## config.mk

```make
export PLATFORM = asap7
export DESIGN_NAME = des_round_ctrl
export DESIGN_NICKNAME = d
export VERILOG_FILES = /design/src/rtl/des_pkg.sv /design/src/rtl/des_shift_sched.sv /design/src/rtl/des_round_ctrl.sv
export SDC_FILE = /design/constraint.sdc
export NUM_CORES = 1
export LEC_CHECK = 0
export ABC_AREA = 0
export BUFFER_PORTS_ARGS = -buffer_cell BUFx2_ASAP7_75t_R
export CAP_MARGIN = 20
export CORE_MARGIN = 0.75
export CORE_UTILIZATION = 42
export CORNER = TC
export DETAILED_ROUTE_END_ITERATION = 16
export SETUP_SLACK_MARGIN = 40.0
export SLEW_MARGIN = 20
export SYNTH_ARGS = -nofsm -noshare
export SYNTH_HDL_FRONTEND = slang
export SYNTH_SLANG_ARGS = --single-unit
```

## constraint.sdc

```tcl
# times in ps, capacitances in fF
create_clock -name clk -period 280 [get_ports clk]
set_input_delay 28 -clock clk [delete_from_list [all_inputs] [get_ports clk]]
set_output_delay 28 -clock clk [all_outputs]
set_load 10 [all_outputs]
```

## src/rtl/des_pkg.sv

```systemverilog
// Shared types and constants for the DES round sequencer and key-schedule unit.
// Holds the FSM states, the encrypt rotation schedule and the round/mode -> shift lookup.
package des_pkg;

  typedef enum logic [2:0] {
    IDLE,
    SBOX,
    ROUND,
    FINAL,
    DONE
  } state_t;

  localparam int SBOX_SLOTS = 8;

  // Index 0 is round 0; the concatenation below is written from round 15 down to round 0.
  localparam logic [15:0][1:0] ENC_SHIFT_SCHED = {
    2'd1, 2'd2, 2'd2, 2'd2, 2'd2, 2'd2, 2'd2, 2'd1,
    2'd2, 2'd2, 2'd2, 2'd2, 2'd2, 2'd2, 2'd1, 2'd1
  };

  // Decrypt rotates right and walks the encrypt schedule backwards, with no rotation in round 0.
  function automatic logic [1:0] shift_amt(input logic [3:0] rnd, input logic mode);
    logic [3:0] idx;
    idx = 4'(5'd16 - {1'b0, rnd});
    if (!mode) begin
      return ENC_SHIFT_SCHED[rnd];
    end else if (rnd == 4'd0) begin
      return 2'd0;
    end else begin
      return ENC_SHIFT_SCHED[idx];
    end
  endfunction

endpackage

```

## src/rtl/des_shift_sched.sv

```systemverilog
// Combinational key rotation schedule: round index and mode give rotation amount and direction.
module des_shift_sched
  import des_pkg::*;
(
  input  logic [3:0] rnd,
  input  logic       mode,
  output logic [1:0] amt,
  output logic       dir
);

  assign amt = shift_amt(rnd, mode);
  assign dir = mode;

endmodule

```

## src/rtl/des_round_ctrl.sv

```systemverilog
// DES round sequencer: accepts a block job, steps the Feistel rounds (optionally with a
// time-shared S-box), triggers the final permutation and hands the result out via valid/ready.
module des_round_ctrl
  import des_pkg::*;
#(
  parameter int SERIAL_SBOX = 0,
  parameter int N_ROUNDS    = 16
) (
  input  logic       clk,
  input  logic       rst,
  input  logic       in_valid,
  input  logic       in_mode,
  output logic       in_ready,
  output logic       load_en,
  output logic       round_en,
  output logic [3:0] round_idx,
  output logic [1:0] key_shift_amt,
  output logic       key_shift_dir,
  output logic [2:0] sbox_sel,
  output logic       sbox_cap_en,
  output logic       fp_en,
  output logic       out_valid,
  input  logic       out_ready,
  output logic       busy
);

  localparam logic [3:0] LAST_ROUND = 4'(N_ROUNDS - 1);
  localparam logic [2:0] LAST_SLOT  = 3'(SBOX_SLOTS - 1);
  localparam bit         SERIAL     = (SERIAL_SBOX != 0);

  state_t     state_reg;
  logic       mode_reg;
  logic [1:0] sched_amt;
  logic       sched_dir;
  logic       in_round;

  assign load_en = in_valid & in_ready;

  always_ff @(posedge clk) begin
    if (rst) begin
      state_reg   <= IDLE;
      mode_reg    <= 1'b0;
      round_idx   <= 4'd0;
      sbox_sel    <= 3'd0;
      round_en    <= 1'b0;
      sbox_cap_en <= 1'b0;
      fp_en       <= 1'b0;
      out_valid   <= 1'b0;
      busy        <= 1'b0;
      in_ready    <= 1'b1;
    end else begin
      round_en    <= 1'b0;
      sbox_cap_en <= 1'b0;
      fp_en       <= 1'b0;
      case (state_reg)
        IDLE: begin
          if (in_valid && in_ready) begin
            mode_reg    <= in_mode;
            round_idx   <= 4'd0;
            sbox_sel    <= 3'd0;
            busy        <= 1'b1;
            in_ready    <= 1'b0;
            sbox_cap_en <= 1'b1;
            if (SERIAL) begin
              state_reg <= SBOX;
            end else begin
              state_reg <= ROUND;
              round_en  <= 1'b1;
            end
          end
        end
        SBOX: begin
          if (sbox_sel == LAST_SLOT) begin
            sbox_sel  <= 3'd0;
            state_reg <= ROUND;
            round_en  <= 1'b1;
          end else begin
            sbox_sel    <= sbox_sel + 3'd1;
            sbox_cap_en <= 1'b1;
          end
        end
        ROUND: begin
          if (round_idx == LAST_ROUND) begin
            state_reg <= FINAL;
            fp_en     <= 1'b1;
          end else begin
            round_idx   <= round_idx + 4'd1;
            sbox_cap_en <= 1'b1;
            if (SERIAL) begin
              state_reg <= SBOX;
            end else begin
              round_en <= 1'b1;
            end
          end
        end
        FINAL: begin
          state_reg <= DONE;
          out_valid <= 1'b1;
        end
        DONE: begin
          if (out_ready) begin
            state_reg <= IDLE;
            out_valid <= 1'b0;
            busy      <= 1'b0;
            in_ready  <= 1'b1;
          end
        end
        default: begin
          state_reg <= IDLE;
          out_valid <= 1'b0;
          busy      <= 1'b0;
          in_ready  <= 1'b1;
        end
      endcase
    end
  end

  des_shift_sched u_sched (
    .rnd  (round_idx),
    .mode (mode_reg),
    .amt  (sched_amt),
    .dir  (sched_dir)
  );

  // Rotation controls are only meaningful while a round is in flight; idle shows no rotation.
  assign in_round      = (state_reg == SBOX) || (state_reg == ROUND);
  assign key_shift_amt = in_round ? sched_amt : 2'd0;
  assign key_shift_dir = in_round ? sched_dir : 1'b0;

endmodule
```

# Word-level counts from Yosys, hierarchy flattened
# Memories as Yosys holds them, arrays and structs flattened. A register that Yosys moved wholly into a read port is not among the register bits.
# Cells that the tools add are included.
dict set report classes {
  n_addsub 3
  mul 0
  div_mod_pow 0
  n_lt_le_gt_ge 2
  eq_ne 11
  shift 0
  muxes 33
  bitwise 4
  n_reduce_logical 15
}
# operator count
set op_table {}
lappend op_table {{two-way mux 3 bit} 6}
lappend op_table {{two-way mux 4 bit} 4}
lappend op_table {{one-hot mux 1 bit (3 select lines)} 5}
lappend op_table {{one-hot mux 3 bit (5 select lines)} 1}
lappend op_table {{less-than comparator 4 x 5 -> 1 bit, second input constant} 2}
lappend op_table {{two-way mux 1 bit} 10}
lappend op_table {{two-way mux 2 bit} 5}
lappend op_table {{inequality test 2 bit, second input constant} 5}
lappend op_table {{one-hot mux 4 bit (2 select lines)} 1}
lappend op_table {{== test 3 x 2 -> 1 bit, second input constant} 2}
lappend op_table {{== test 3 bit, second input constant} 2}
lappend op_table {{one-hot mux 3 bit (2 select lines)} 1}
lappend op_table {{AND reduction 2 bit} 3}
lappend op_table {{AND reduction 3 bit} 2}
lappend op_table {{OR reduction 3 bit} 2}
lappend op_table {{adder 4 x 1 -> 4 bit, second input constant} 1}
lappend op_table {{== test 4 bit, second input constant} 1}
lappend op_table {{zero test 4 bit} 1}
lappend op_table {{AND reduction 4 bit} 1}
lappend op_table {{nonzero test 2 bit} 2}
lappend op_table {{subtractor 1 x 4 -> 4 bit, first input constant} 1}
lappend op_table {{adder 3 x 1 -> 3 bit, second input constant} 1}
lappend op_table {{== test 3 x 1 -> 1 bit, second input constant} 1}
lappend op_table {{zero test 3 bit} 1}
lappend op_table {{other kinds (5)} 7}
dict set report word_totals {
  register_bits 17
  latch_bits 0
  mem_bits_rw 0
  mem_bits_ro 64
  inputBits 5
  out_inout_bits 17
  wordCells 80
  n_memories 2
}
# memory depth width rd rd_ports_with_merged_regs wr line_no
set mem_list {}
lappend mem_list {{(name not given)} 16 2 1 1 0 des_pkg.sv:26} ;# return ENC_SHIFT_SCHED[rnd];
lappend mem_list {{(name not given)} 16 2 1 0 0 des_pkg.sv:30} ;# return ENC_SHIFT_SCHED[idx];

# Depth between registers and ports, before layout
# Gate-level depths: netlist of the first run.
dict set report depth {
  ltp_word 6
  depth_mapped 5
}

# By module
# A second synthesis of the first run with hierarchy kept.
dict set report unflattened {
  hier_cells 124
  area_unflattened_um2 14.551
}
# module instances cells_each area_per_inst_um2
set modules_own_cells {}
lappend modules_own_cells {des_round_ctrl 1 114 13.603}
lappend modules_own_cells {des_shift_sched 1 10 0.948}

# Worst setup path before layout of the first run
# No wires, ideal clock.
dict set report synth_path {
  kind {register to output}
  from {register state_reg[0]}
  to {output key_shift_amt[1]}
  arrival_time_ps 218.1
  slack_ps 33.9
  path_stages_with_launch 6
  n_path_buf 1
  path_cell_list {DFFHQNx1 > BUFx6f > INVx1 > OR3x1 > NAND2x1 > AND3x1}
}
dict set report synth_via {
  elab_chain_cells 3
}
# element line_no
set synth_rtl {}
lappend synth_rtl {{from (decl)} des_round_ctrl.sv:31} ;# state_t state_reg;
lappend synth_rtl {{from (signal assigned)} des_round_ctrl.sv:41} ;# state_reg <= IDLE;
lappend synth_rtl {{from (signal assigned)} des_round_ctrl.sv:65} ;# state_reg <= SBOX;
lappend synth_rtl {{from (signal assigned)} des_round_ctrl.sv:67} ;# state_reg <= ROUND;
lappend synth_rtl {{== test 3 x 1 -> 1 bit or == test 3 x 2 -> 1 bit (tied branches)} des_round_ctrl.sv:126} ;# assign in_round = (state_reg == SBOX) || (state_reg == ROUND);
lappend synth_rtl {{logical OR 1 bit *} des_round_ctrl.sv:126}
lappend synth_rtl {{two-way mux 2 bit *} des_round_ctrl.sv:127} ;# assign key_shift_amt = in_round ? sched_amt : 2'd0;
lappend synth_rtl {{to (decl)} des_round_ctrl.sv:17} ;# output logic [1:0] key_shift_amt,
# Mark *: on every way between the ends. The rest lies on a longest branch, timed or not.

# Worst setup path after layout of the first run
dict set report layout_path {
  from {register round_idx[1]}
  to {output key_shift_amt[0]}
}
dict set report layout_via {
  elab_chain_cells 6
}
# element line_no
set layout_rtl {}
lappend layout_rtl {{from (decl)} des_round_ctrl.sv:16} ;# output logic [3:0] round_idx,
lappend layout_rtl {{from (signal assigned)} des_round_ctrl.sv:87} ;# round_idx <= round_idx + 4'd1;
lappend layout_rtl {{subtractor 1 x 4 -> 4 bit} des_pkg.sv:24} ;# idx = 4'(5'd16 - {1'b0, rnd});
lappend layout_rtl {{memory read (16 x 2 bit)} --}
lappend layout_rtl {{two-way mux 2 bit (implied by the code)} des_pkg.sv:30}
lappend layout_rtl {{two-way mux 2 bit *} des_pkg.sv:27} ;# end else if (rnd == 4'd0) begin
lappend layout_rtl {{two-way mux 2 bit *} des_pkg.sv:25} ;# if (!mode) begin
lappend layout_rtl {{two-way mux 2 bit *} des_round_ctrl.sv:127}
# Mark *: on every way between the ends. The rest lies on a longest branch, timed or not. The select of a mux whose other input is x is not followed.

==> flow_summary.toml, run 1 <==
[clock_network]
cts-buffers-inserted = 3
insertion_delay_ps = 46
cts.path.max_buffers = 2
ctsRootBufferMaster = "BUFx2_ASAP7_75t_R"
cts.reportedPaths.clkPinSlew_ps = 31
cts.sinks = 19
cts_tree = "built"
htree_num_levels = 1

[setup_path]
path_max_fanout = 5
ff2ff_setup_slack_ps = 31
worst-setup-path-type = "reg2out"
timing.critical_path.required_ps = 252
critical-path-max-stage-delay_ps = 71
cp-startpoint = "round_idx[1]$_SDFFE_PP0P_"
worst_ep_arrival_time_ps = 244
crit-reg2reg-launch = "state_reg[1]$_SDFFE_PP0P_"
timing.critical_path.from_type = "flop"
timing.critical_path.slowest_stage_cell = "DFFHQNx1_ASAP7_75t_R"
worst-r2r-cell-count = 7
critical_path.endpoint = "key_shift_amt[0]"
timing.critical_path.cells = "OR3x1 > NOR2x1 > AO21x1 > OA211x2 > BUFx6f"
cp-end-kind = "primary output"

[global_route]
grt_use_total = 0.0706
grt_first_pass_wirelength_um = 518
grt_overflow = 0
first_global_vias = 1250
grt_start_max_net_pins = 13

[synthesis]
synth_area_leader_cell = "DFFHQNx1_ASAP7_75t_R"
post_synth_num_cell_types = 28
postSynthCellCount = 129
synth_top_area_share = 0.353
synth_xor_area_frac = 0.0102
synth_async_sr_flop_share = 0
synth_simple_gate_area_frac = 0.282
synth.cell_area_um2 = 15.7
synth_comb_area_leader = "simple AND/OR/NAND/NOR gates"
cells_taking_the_most_area_after_synthesis = "DFFHQNx1_ASAP7_75t_R (35%), OR3x1_ASAP7_75t_R (7.2%), OA211x2_ASAP7_75t_R (5.9%), AO21x1_ASAP7_75t_R (5.0%), INVx1_ASAP7_75t_R (4.7%)"
ys_seq_elements = 19
share_of_synthesized_area_occupied_by_flip_flops_and_latches = 0.353
yosys_warnings = 1
synth_adder_area_share = 0
ys_dominant_reg_cell = "DFFHQNx1_ASAP7_75t_R"
synth-compound-area-share = 0.252
postSynthAreaPerCell_um2 = 0.122
syn_nets = 134

[power]
static_leakage_power_nw = 23.1
worst_ir_drop_vdd_uv = 2180
pwr_density_cell_nw_per_um2 = 8390

[timing]
max_freq_mhz = 3680
grt_setup_unrepaired = "yes"
final_max_slew_viol_count = 0
timing.slew.headroom = 0.730
max_slew.worst_pin.slew_ps = 86.5
timing.clock.skew_ps = 3.21
post-route-min-period_ps = 272
fin_setup_tns_ps = 0
setup_viols_final = 0
final.period_utilization = 0.970
final-hold-violation-count = 0

[placed_design]
place_area_um2 = 18.2
dpl.hpwl_um = 222
placed_cells_incl_taps = 191
place_congestion = 0.494
numPortBuffers = 21

[job]
max-cap-violations = 0

[route]
wl_m2_um = 118
maxUsedRoutingLayer = "M5"
drc_violation_count_after_routing = 0
detail_route.vias_per_cell = 6.08
initial_drt_pass_iterations = 2
ant_nets = 0
m4RoutedLength_um = 25
dr_wl_m3_um = 166
vias = 1332
per_cell_routed_wire_length_um = 1.47
totalWireLength_um = 322
first_iter_violations = 12

[layout]
commonest_non_fill_non_tap_cells_in_the_layout = "BUFx2_ASAP7_75t_R (22), BUFx3_ASAP7_75t_R (21), DFFHQNx1_ASAP7_75t_R (17)"
layout_commonest_cell = "BUFx2_ASAP7_75t_R"
fraction_of_final_layout_cells_sized_beyond_drive_strength_1 = 0.514
insertedDiodeCount = 0
design.final.nets = 181
fin_area_um2 = 21.7
area_delta_synth_final_pct = 38.1
fillCellCount = 201
final_cell_count_no_fill = 219

[die]
design.die.area_um2 = 57.9
placement_rows = 22
core-area_um2 = 36.2
floorplan.die.height_um = 7.61
initial_core_util = 0.433
die_width_um = 7.61
top_level_ports = 22

[status]
status = "completed"

[min_path]
hold_path_startpoint = "in_mode"
min_delay_worst_type = "in2reg"
[worst min path at each step]
stage,slack (ps),endpoint,cells past startpoint
4_1_cts,9,state_reg[2]$_SDFFE_PP0P_,3
5_1_grt,7,state_reg[2]$_SDFFE_PP0P_,3
2_1_floorplan,40,state_reg[2]$_SDFFE_PP0P_,2
3_3_place_gp,54,sbox_sel[2]$_SDFFE_PP0P_,2
3_5_place_dp,54,sbox_sel[2]$_SDFFE_PP0P_,2
6_report,10,mode_reg$_SDFFE_PP0P_,2
[through the flow]
stage | setup slack, ps | utilization | power [mW] | hold WS (ps)
6_report | 8.28 | 0.598 | 0.182 | 9.87
5_1_grt | 0.270 | 0.598 | 0.187 | 7.24
4_1_cts | 8.59 | 0.564 | 0.176 | 8.76
3_5_place_dp | 30.4 | 0.502 | 0.132 | 54.2
3_3_place_gp | 33.8 | 0.502 | 0.132 | 54.3
2_1_floorplan | 47.4 | - | 0.127 | 40.4
[logic make-up after synthesis]
group	count (synthesis)
AO/OA/AOI/OAI	34
XOR/XNOR	1
buffers and inverters	27
flip-flops	19
AND/OR/NAND/NOR	48
[cells in the mapped netlist (all sizes together), types with 3 or more instances]
library cell / number
DFFHQN: 19
INV: 19
OR3: 13
AO21: 9
BUF: 8
OA211: 8
AND2: 7
AND3: 7
NAND2: 7
AOI21: 5
OAI21: 5
AND4: 4
NOR2: 3
OA21: 3
OR2: 3
OR4: 3
[critical path, delay by kind of cell, from the launching register on]
kind | cells | cell delay [ps]
DFF | 1 | 70
and+or+nand+nor | 2 | 58
AOI/OAI and AO/OA | 2 | 45
buffers and inverters | 1 | 23
[per-layer routing]
layer | track usage | vias up
M1 | - | 535
M2 | 0.143 | 699
M3 | 0.147 | 80
M4 | 0.0287 | 18
M5 | 0.0258 | 0
M6 | 0 | 0
M7 | 0 | -
[where the power goes]
part           total (mW)  switching, mW  internal, mW
clock              0.0385         0.0240        0.0146
combinational      0.0568         0.0308        0.0260
sequential         0.0864        0.00253        0.0839
total               0.182         0.0573         0.124
[area by class of cell]
class	instances	area, um^2	share of cell area
Inverter	19	0.933	0.0431
Multi-Input combinational cell	83	8.75	0.404
Timing Repair Buffer	50	4.84	0.223
Sequential cell	19	5.57	0.257
Tap cell	44	1.28	0.0592
Clock buffer	4	0.292	0.0135
[repair_timing]
item / in CTS / in global routing
resized for setup: 17 / 13
gates cloned: 0 / 0
endpoints found under the hold margin: 4 / 0
hold buffers: 1 / 0
setup buffers: 16 / 7
pin swaps: 8 / 4
endpoints found under the setup margin: 5 / 9
Note: power is estimated with default switching activity, not from simulation.
==> run 2: changes to the inputs <==
--- a/config.mk
+++ b/config.mk
@@ -8,6 +8,7 @@
 export ABC_AREA = 0
 export BUFFER_PORTS_ARGS = -buffer_cell BUFx2_ASAP7_75t_R
 export CAP_MARGIN = 20
+export CORE_ASPECT_RATIO = 1.5
 export CORE_MARGIN = 0.75
 export CORE_UTILIZATION = 42
 export CORNER = TC
==> run 2 against run 1 <==
Effect of this change:
- die area increased by 0.67%
- power up 4.3%
- global-route usage down 0.35 points
- sequential power about the same
- clock skew rose by 0.90 ps
- utilization shrank 1.4 points
- count of clock-buffer cells in the layout unchanged
- first-iteration DRC count increased by 17%
- critical path depth stayed put
- worst setup slack lost 0.85 ps
- critical endpoint unchanged
- largest power group unchanged
- highest routed layer unchanged
==> flow_summary.toml, run 2 (synthesis gave the netlist of run 1 again) <==
[status]
status = "completed"

[die]
design.die.area_um2 = 58.3
core-area_um2 = 36.2
floorplan.die.height_um = 8.99
placement_rows = 27
top_level_ports = 22
initial_core_util = 0.433
die_width_um = 6.49

[global_route]
first_global_vias = 1232
grt_use_total = 0.0671
grt_start_max_net_pins = 13
grt_first_pass_wirelength_um = 498
grt_overflow = 0

[timing]
timing.clock.skew_ps = 4.12
post-route-min-period_ps = 273
final_max_slew_viol_count = 0
timing.slew.headroom = 0.738
final-hold-violation-count = 0
max_freq_mhz = 3670
grt_setup_unrepaired = "yes"
max_slew.worst_pin.slew_ps = 84.0
setup_viols_final = 0
final.period_utilization = 0.973

[layout]
fraction_of_final_layout_cells_sized_beyond_drive_strength_1 = 0.488
insertedDiodeCount = 0
commonest_non_fill_non_tap_cells_in_the_layout = "BUFx2_ASAP7_75t_R (21), DFFHQNx1_ASAP7_75t_R (17), INVx1_ASAP7_75t_R (16), BUFx3_ASAP7_75t_R (16), OR3x1_ASAP7_75t_R (12)"
fin_area_um2 = 21.1
layout_commonest_cell = "BUFx2_ASAP7_75t_R"
post-route-util = 0.584
area_delta_synth_final_pct = 34.8
design.final.nets = 174

[route]
per_cell_routed_wire_length_um = 1.36
m4RoutedLength_um = 13
dr_wl_m3_um = 164
vias = 1255
initial_drt_pass_iterations = 2
wl_m2_um = 114
ant_nets = 0
totalWireLength_um = 301
first_iter_violations = 14
detail_route.vias_per_cell = 5.65
drc_violation_count_after_routing = 0

[clock_network]
cts-buffers-inserted = 3
ctsRootBufferMaster = "BUFx2_ASAP7_75t_R"
insertion_delay_ps = 47
cts_tree = "built"
cts.path.max_buffers = 2
cts.reportedPaths.clkPinSlew_ps = 35
htree_num_levels = 1
cts.sinks = 19

[placed_design]
dpl.hpwl_um = 224
place_area_um2 = 18.4
place_congestion = 0.476
numPortBuffers = 21

[setup_path]
crit-reg2reg-launch = "state_reg[1]$_SDFFE_PP0P_"
critPathTopFamily = "flip-flops"
cp-startpoint = "round_idx[0]$_SDFFE_PP0P_"
cp_num_buf_inv = 2
ff2ff_setup_slack_ps = 32
worst-setup-path-type = "reg2out"
timing.critical_path.required_ps = 252
timing.critical_path.slowest_stage_cell = "DFFHQNx2_ASAP7_75t_R"
critical-path-max-stage-delay_ps = 71
path_max_fanout = 3
worst_ep_arrival_time_ps = 245
cp-end-kind = "primary output"
timing.critical_path.from_type = "flop"
critical-path-top-cell-by-count = "BUFx6f_ASAP7_75t_R"
timing.critical_path.cells = "BUFx6f > XOR2x2 > AO21x1 > OA211x2 > BUFx6f"
worst-r2r-cell-count = 7

[power]
static_leakage_power_nw = 21.3
pwr_density_cell_nw_per_um2 = 8970
worst_ir_drop_vdd_uv = 3030

[job]
max-cap-violations = 0

[min_path]
min_delay_worst_type = "in2reg"
hold_path_startpoint = "in_mode"
hold_depth = 2
whs_endpoint = "mode_reg$_SDFFE_PP0P_"
run 2: changes by cell type in the layout (fill, tap and decap cells not counted), sizes merged:
cell | previous run | this run
BUF | 54 | 47
run 2: worst reg2reg max path, stage by stage, from the launching register on:
cell and delay (ps):
DFFHQNx1_ASAP7_75t_R 60, BUFx3_ASAP7_75t_R 22, BUFx6f_ASAP7_75t_R 16, BUFx6f_ASAP7_75t_R 17, NAND2x2_ASAP7_75t_R 11, OR4x2_ASAP7_75t_R 57
NAND2x1_ASAP7_75t_R 23, AO211x2_ASAP7_75t_R 31
run 2: worst max-delay path by stage:
stage,cells past startpoint,to
finish,5,key_shift_amt[0]
CTS,5,key_shift_amt[0]
global route,5,key_shift_amt[1]
global placement,5,key_shift_amt[1]
floorplan,5,key_shift_amt[1]
detailed placement,5,key_shift_amt[1]
run 2: what timing repair did:
| action | in CTS | in global routing |
|---|---|---|
| hold buffers | 1 | 0 |
| gates resized for setup | 13 | 8 |
| hold endpoints to repair | 4 | 0 |
| pin swaps | 6 | 5 |
| endpoints found under the setup margin | 3 | 12 |
| setup buffers | 14 | 3 |
run 2: cell type report:
class                           instances  area [um^2]
Multi-Input combinational cell         83         8.73
Tap cell                               54         1.57
Inverter                               19        0.875
Fill cell                             205         15.1
Sequential cell                        19         5.57
Clock buffer                            4        0.423
Timing Repair Buffer                   43         3.97
run 2: per-layer routing:
| metal | GRT usage | share of wire | vias to the layer above |
|---|---|---|---|
| M2 | 0.128 | 0.38 | 680 |
| M4 | 0.0139 | 0.043 | 12 |
| M5 | 0.0240 | 0.030 | 0 |
| M7 | 0 | 0 | - |
| M3 | 0.155 | 0.54 | 42 |
| M6 | 0 | 0 | 0 |
| M1 | - | - | 521 |
run 2: metrics by stage:
step                TNS (ps)  cells  setup slack (ps)  hold slack [ps]  power, mW
floorplan                  0    129              47.4             40.4      0.127
CTS                        0    219              8.34             7.84      0.187
finish                     0    222              7.43             8.52      0.190
global placement           0    200              34.5             53.7      0.133
global route           -2.06    222             -1.26             4.70      0.195
detailed placement         0    200              32.3             53.6      0.133
run 2: where the power goes:
group / internal (mW) / total (mW) / switching [mW]
clock: 0.0260 / 0.0518 / 0.0258
combinational: 0.0224 / 0.0516 / 0.0291
sequential: 0.0838 / 0.0863 / 0.00248
==> run 3: changes to the inputs <==
--- a/config.mk
+++ b/config.mk
@@ -12,9 +12,10 @@
 export CORE_MARGIN = 0.75
 export CORE_UTILIZATION = 42
 export CORNER = TC
+export CTS_BUF_LIST = BUFx8_ASAP7_75t_R
 export DETAILED_ROUTE_END_ITERATION = 16
+export PLACE_DENSITY = 0.67
 export SETUP_SLACK_MARGIN = 40.0
-export SLEW_MARGIN = 20
 export SYNTH_ARGS = -nofsm -noshare
 export SYNTH_HDL_FRONTEND = slang
 export SYNTH_SLANG_ARGS = --single-unit
==> constraint.sdc (replaced) <==
# times in ps, capacitances in fF
create_clock -name clk -period 240 [get_ports clk]
set_input_delay 24 -clock clk [delete_from_list [all_inputs] [get_ports clk]]
set_output_delay 24 -clock clk [all_outputs]
set_load 10 [all_outputs]
==> run 3 against run 2 <==
Effect of this change:
- the flow now finishes with violations (negative hold slack, negative setup slack)
- first-iteration DRC count grew to 2.7 times the previous value
- routed wire length grew 11%
- register-to-register slack worse by 34 ps
- power is 29% higher
- hold slack worse by 8.6 ps
- non-clock buffer count rose by 11
- worst setup slack lost 28 ps
- global-route usage up 0.89 points
- design area grew 9.9%
- flip-flop and latch count did not move
- utilization increased by 5.8 points
- final cell count grew 5.0%
==> flow_summary.toml, run 3 (synthesis gave the netlist of run 1 again) <==
[status]
status = "finished with violations"
violations = "negative hold slack, negative setup slack"

[layout]
insertedDiodeCount = 0
layout_commonest_cell = "BUFx3_ASAP7_75t_R"
regArea_um2 = 5.54
commonest_non_fill_non_tap_cells_in_the_layout = "BUFx3_ASAP7_75t_R (28), DFFHQNx1_ASAP7_75t_R (19), OR3x1_ASAP7_75t_R (13)"
multi_input_area_um2 = 8.94
design.final.nets = 185
fillCellCount = 198
area_delta_synth_final_pct = 48.1
fraction_of_final_layout_cells_sized_beyond_drive_strength_1 = 0.531

[placed_design]
place_congestion = 0.507
dpl.hpwl_um = 239
numPortBuffers = 21

[power]
pwr_density_cell_nw_per_um2 = 10500
worst_ir_drop_vdd_uv = 4500
static_leakage_power_nw = 26.2

[die]
die_width_um = 6.49
top_level_ports = 22
design.die.area_um2 = 58.3
initial_core_util = 0.433
placement_rows = 27
core-area_um2 = 36.2
floorplan.die.height_um = 8.99

[setup_path]
crit-reg2reg-launch = "state_reg[1]$_SDFFE_PP0P_"
critical-path-max-stage-delay_ps = 67
timing.critical_path.slowest_stage_cell = "DFFHQNx1_ASAP7_75t_R"
critPathTopFamily = "flip-flops"
timing.critical_path.required_ps = 216
worst-r2r-cell-count = 6
path_max_fanout = 5
worst_ep_arrival_time_ps = 237
cp_num_buf_inv = 1
worst-setup-path-type = "reg2out"
regToRegEndpoint = "sbox_sel[1]$_SDFFE_PP0P_"
timing.critical_path.cells = "OR3x1 > NOR2x1 > AO21x1 > OA211x2 > BUFx6f"
cp-end-kind = "primary output"
timing.critical_path.from_type = "flop"
ff2ff_setup_slack_ps = -2

[clock_network]
cts.sinks = 19
insertion_delay_ps = 45
cts.hold.buffers_added = 0
cts.reportedPaths.clkPinSlew_ps = 16
cts_tree = "built"
htree_num_levels = 1
cts-buffers-inserted = 3
ctsRootBufferMaster = "BUFx8_ASAP7_75t_R"
cts.path.max_buffers = 2

[global_route]
grt_use_total = 0.0761
grt_overflow = 0
grt_first_pass_wirelength_um = 565
grt_start_max_net_pins = 12
first_global_vias = 1318

[timing]
max_slew.worst_pin.slew_ps = 63.0
setup_viols_final = 4
final_critical_path_setup_slack_ps = -20.8
max_freq_mhz = 3830
timing.clock.skew_ps = 2.30
fin_setup_tns_ps = -50.6
timing.slew.headroom = 0.803
final.period_utilization = 1.09
hold_ws_ps = -0.0659
final-hold-violation-count = 1
final_max_slew_viol_count = 0
grt_setup_unrepaired = "yes"
post-route-min-period_ps = 261

[route]
vias = 1299
per_cell_routed_wire_length_um = 1.43
drc_violation_count_after_routing = 0
detail_route.vias_per_cell = 5.58
initial_drt_pass_iterations = 2
ant_nets = 0
first_iter_violations = 38
totalWireLength_um = 333

[min_path]
min_delay_worst_type = "in2reg"
hold_depth = 2
hold_path_startpoint = "rst"
whs_endpoint = "state_reg[2]$_SDFFE_PP0P_"

[job]
max-cap-violations = 0
==> run 3: changes by cell type in the layout (fill, tap and decap cells not counted), moves of 2 or more <==
cell,previous run,this run
BUFx3_ASAP7_75t_R,16,28
BUFx2_ASAP7_75t_R,21,12
BUFx6f_ASAP7_75t_R,7,11
INVx1_ASAP7_75t_R,16,12
BUFx8_ASAP7_75t_R,0,3
AND3x4_ASAP7_75t_R,0,2
BUFx12f_ASAP7_75t_R,0,2
DFFHQNx1_ASAP7_75t_R,17,19
DFFHQNx2_ASAP7_75t_R,2,0
INVx3_ASAP7_75t_R,0,2
==> run 3: worst max-delay path by stage <==
stage	end	slack, ps	startpoint	depth (start not counted)
after global placement	flop	8	state_reg[1]$_SDFFE_PP0P_	5
final	key_shift_amt[0]	-21	round_idx[0]$_SDFFE_PP0P_	5
after detailed placement	flop	5	state_reg[1]$_SDFFE_PP0P_	5
after CTS	key_shift_amt[0]	-20	round_idx[0]$_SDFFE_PP0P_	5
after floorplan	key_shift_amt[0]	18	state_reg[1]$_SDFFE_PP0P_	5
after global routing	key_shift_amt[0]	-29	state_reg[0]$_SDFFE_PP0P_	5
==> run 3: area by class of cell <==
type                    instances  area share
clock buffers                   3      0.0226
clock inverters                 1     0.00251
inverters                      19      0.0445
multi-input cells              83       0.385
flip-flops and latches         19       0.238
well taps                      54      0.0678
repair buffers                 54       0.240
==> run 3: per-stage QoR <==
| step | utilization | area [um^2] | cells | worst slack [ps] | power (mW) |
|---|---|---|---|---|---|
| after floorplan | - | 16.0 | 129 | 17.5 | 0.149 |
| after global placement | 0.544 | 19.7 | 212 | 8.40 | 0.160 |
| after detailed placement | 0.544 | 19.7 | 212 | 5.10 | 0.160 |
| after CTS | 0.632 | 22.9 | 230 | -20.0 | 0.244 |
| after global routing | 0.642 | 23.2 | 233 | -29.2 | 0.251 |
| final | 0.642 | 23.2 | 233 | -20.8 | 0.244 |
==> run 3: power by group <==
group	total, mW	internal (mW)	switching [mW]	leakage (nW)
sequential	0.102	0.0988	0.00354	4.20
combinational	0.0663	0.0305	0.0358	21.2
clock	0.0753	0.0436	0.0317	0.767
==> run 3: layer usage <==
metal | vias to the layer above | routed length [um] | track usage | part of all wire
M7 | - | 0 | 0 | 0
M5 | 0 | 11 | 0.0262 | 0.033
M1 | 543 | - | - | -
M2 | 675 | 117 | 0.147 | 0.35
M6 | 0 | 0 | 0 | 0
M4 | 14 | 17 | 0.0198 | 0.051
M3 | 67 | 186 | 0.172 | 0.56
==> run 3: timing repair <==
item / in CTS / in global routing
resized for setup: 35 / 4
pin swaps: 26 / 10
setup endpoints to repair: 25 / 27
setup buffers: 14 / 3
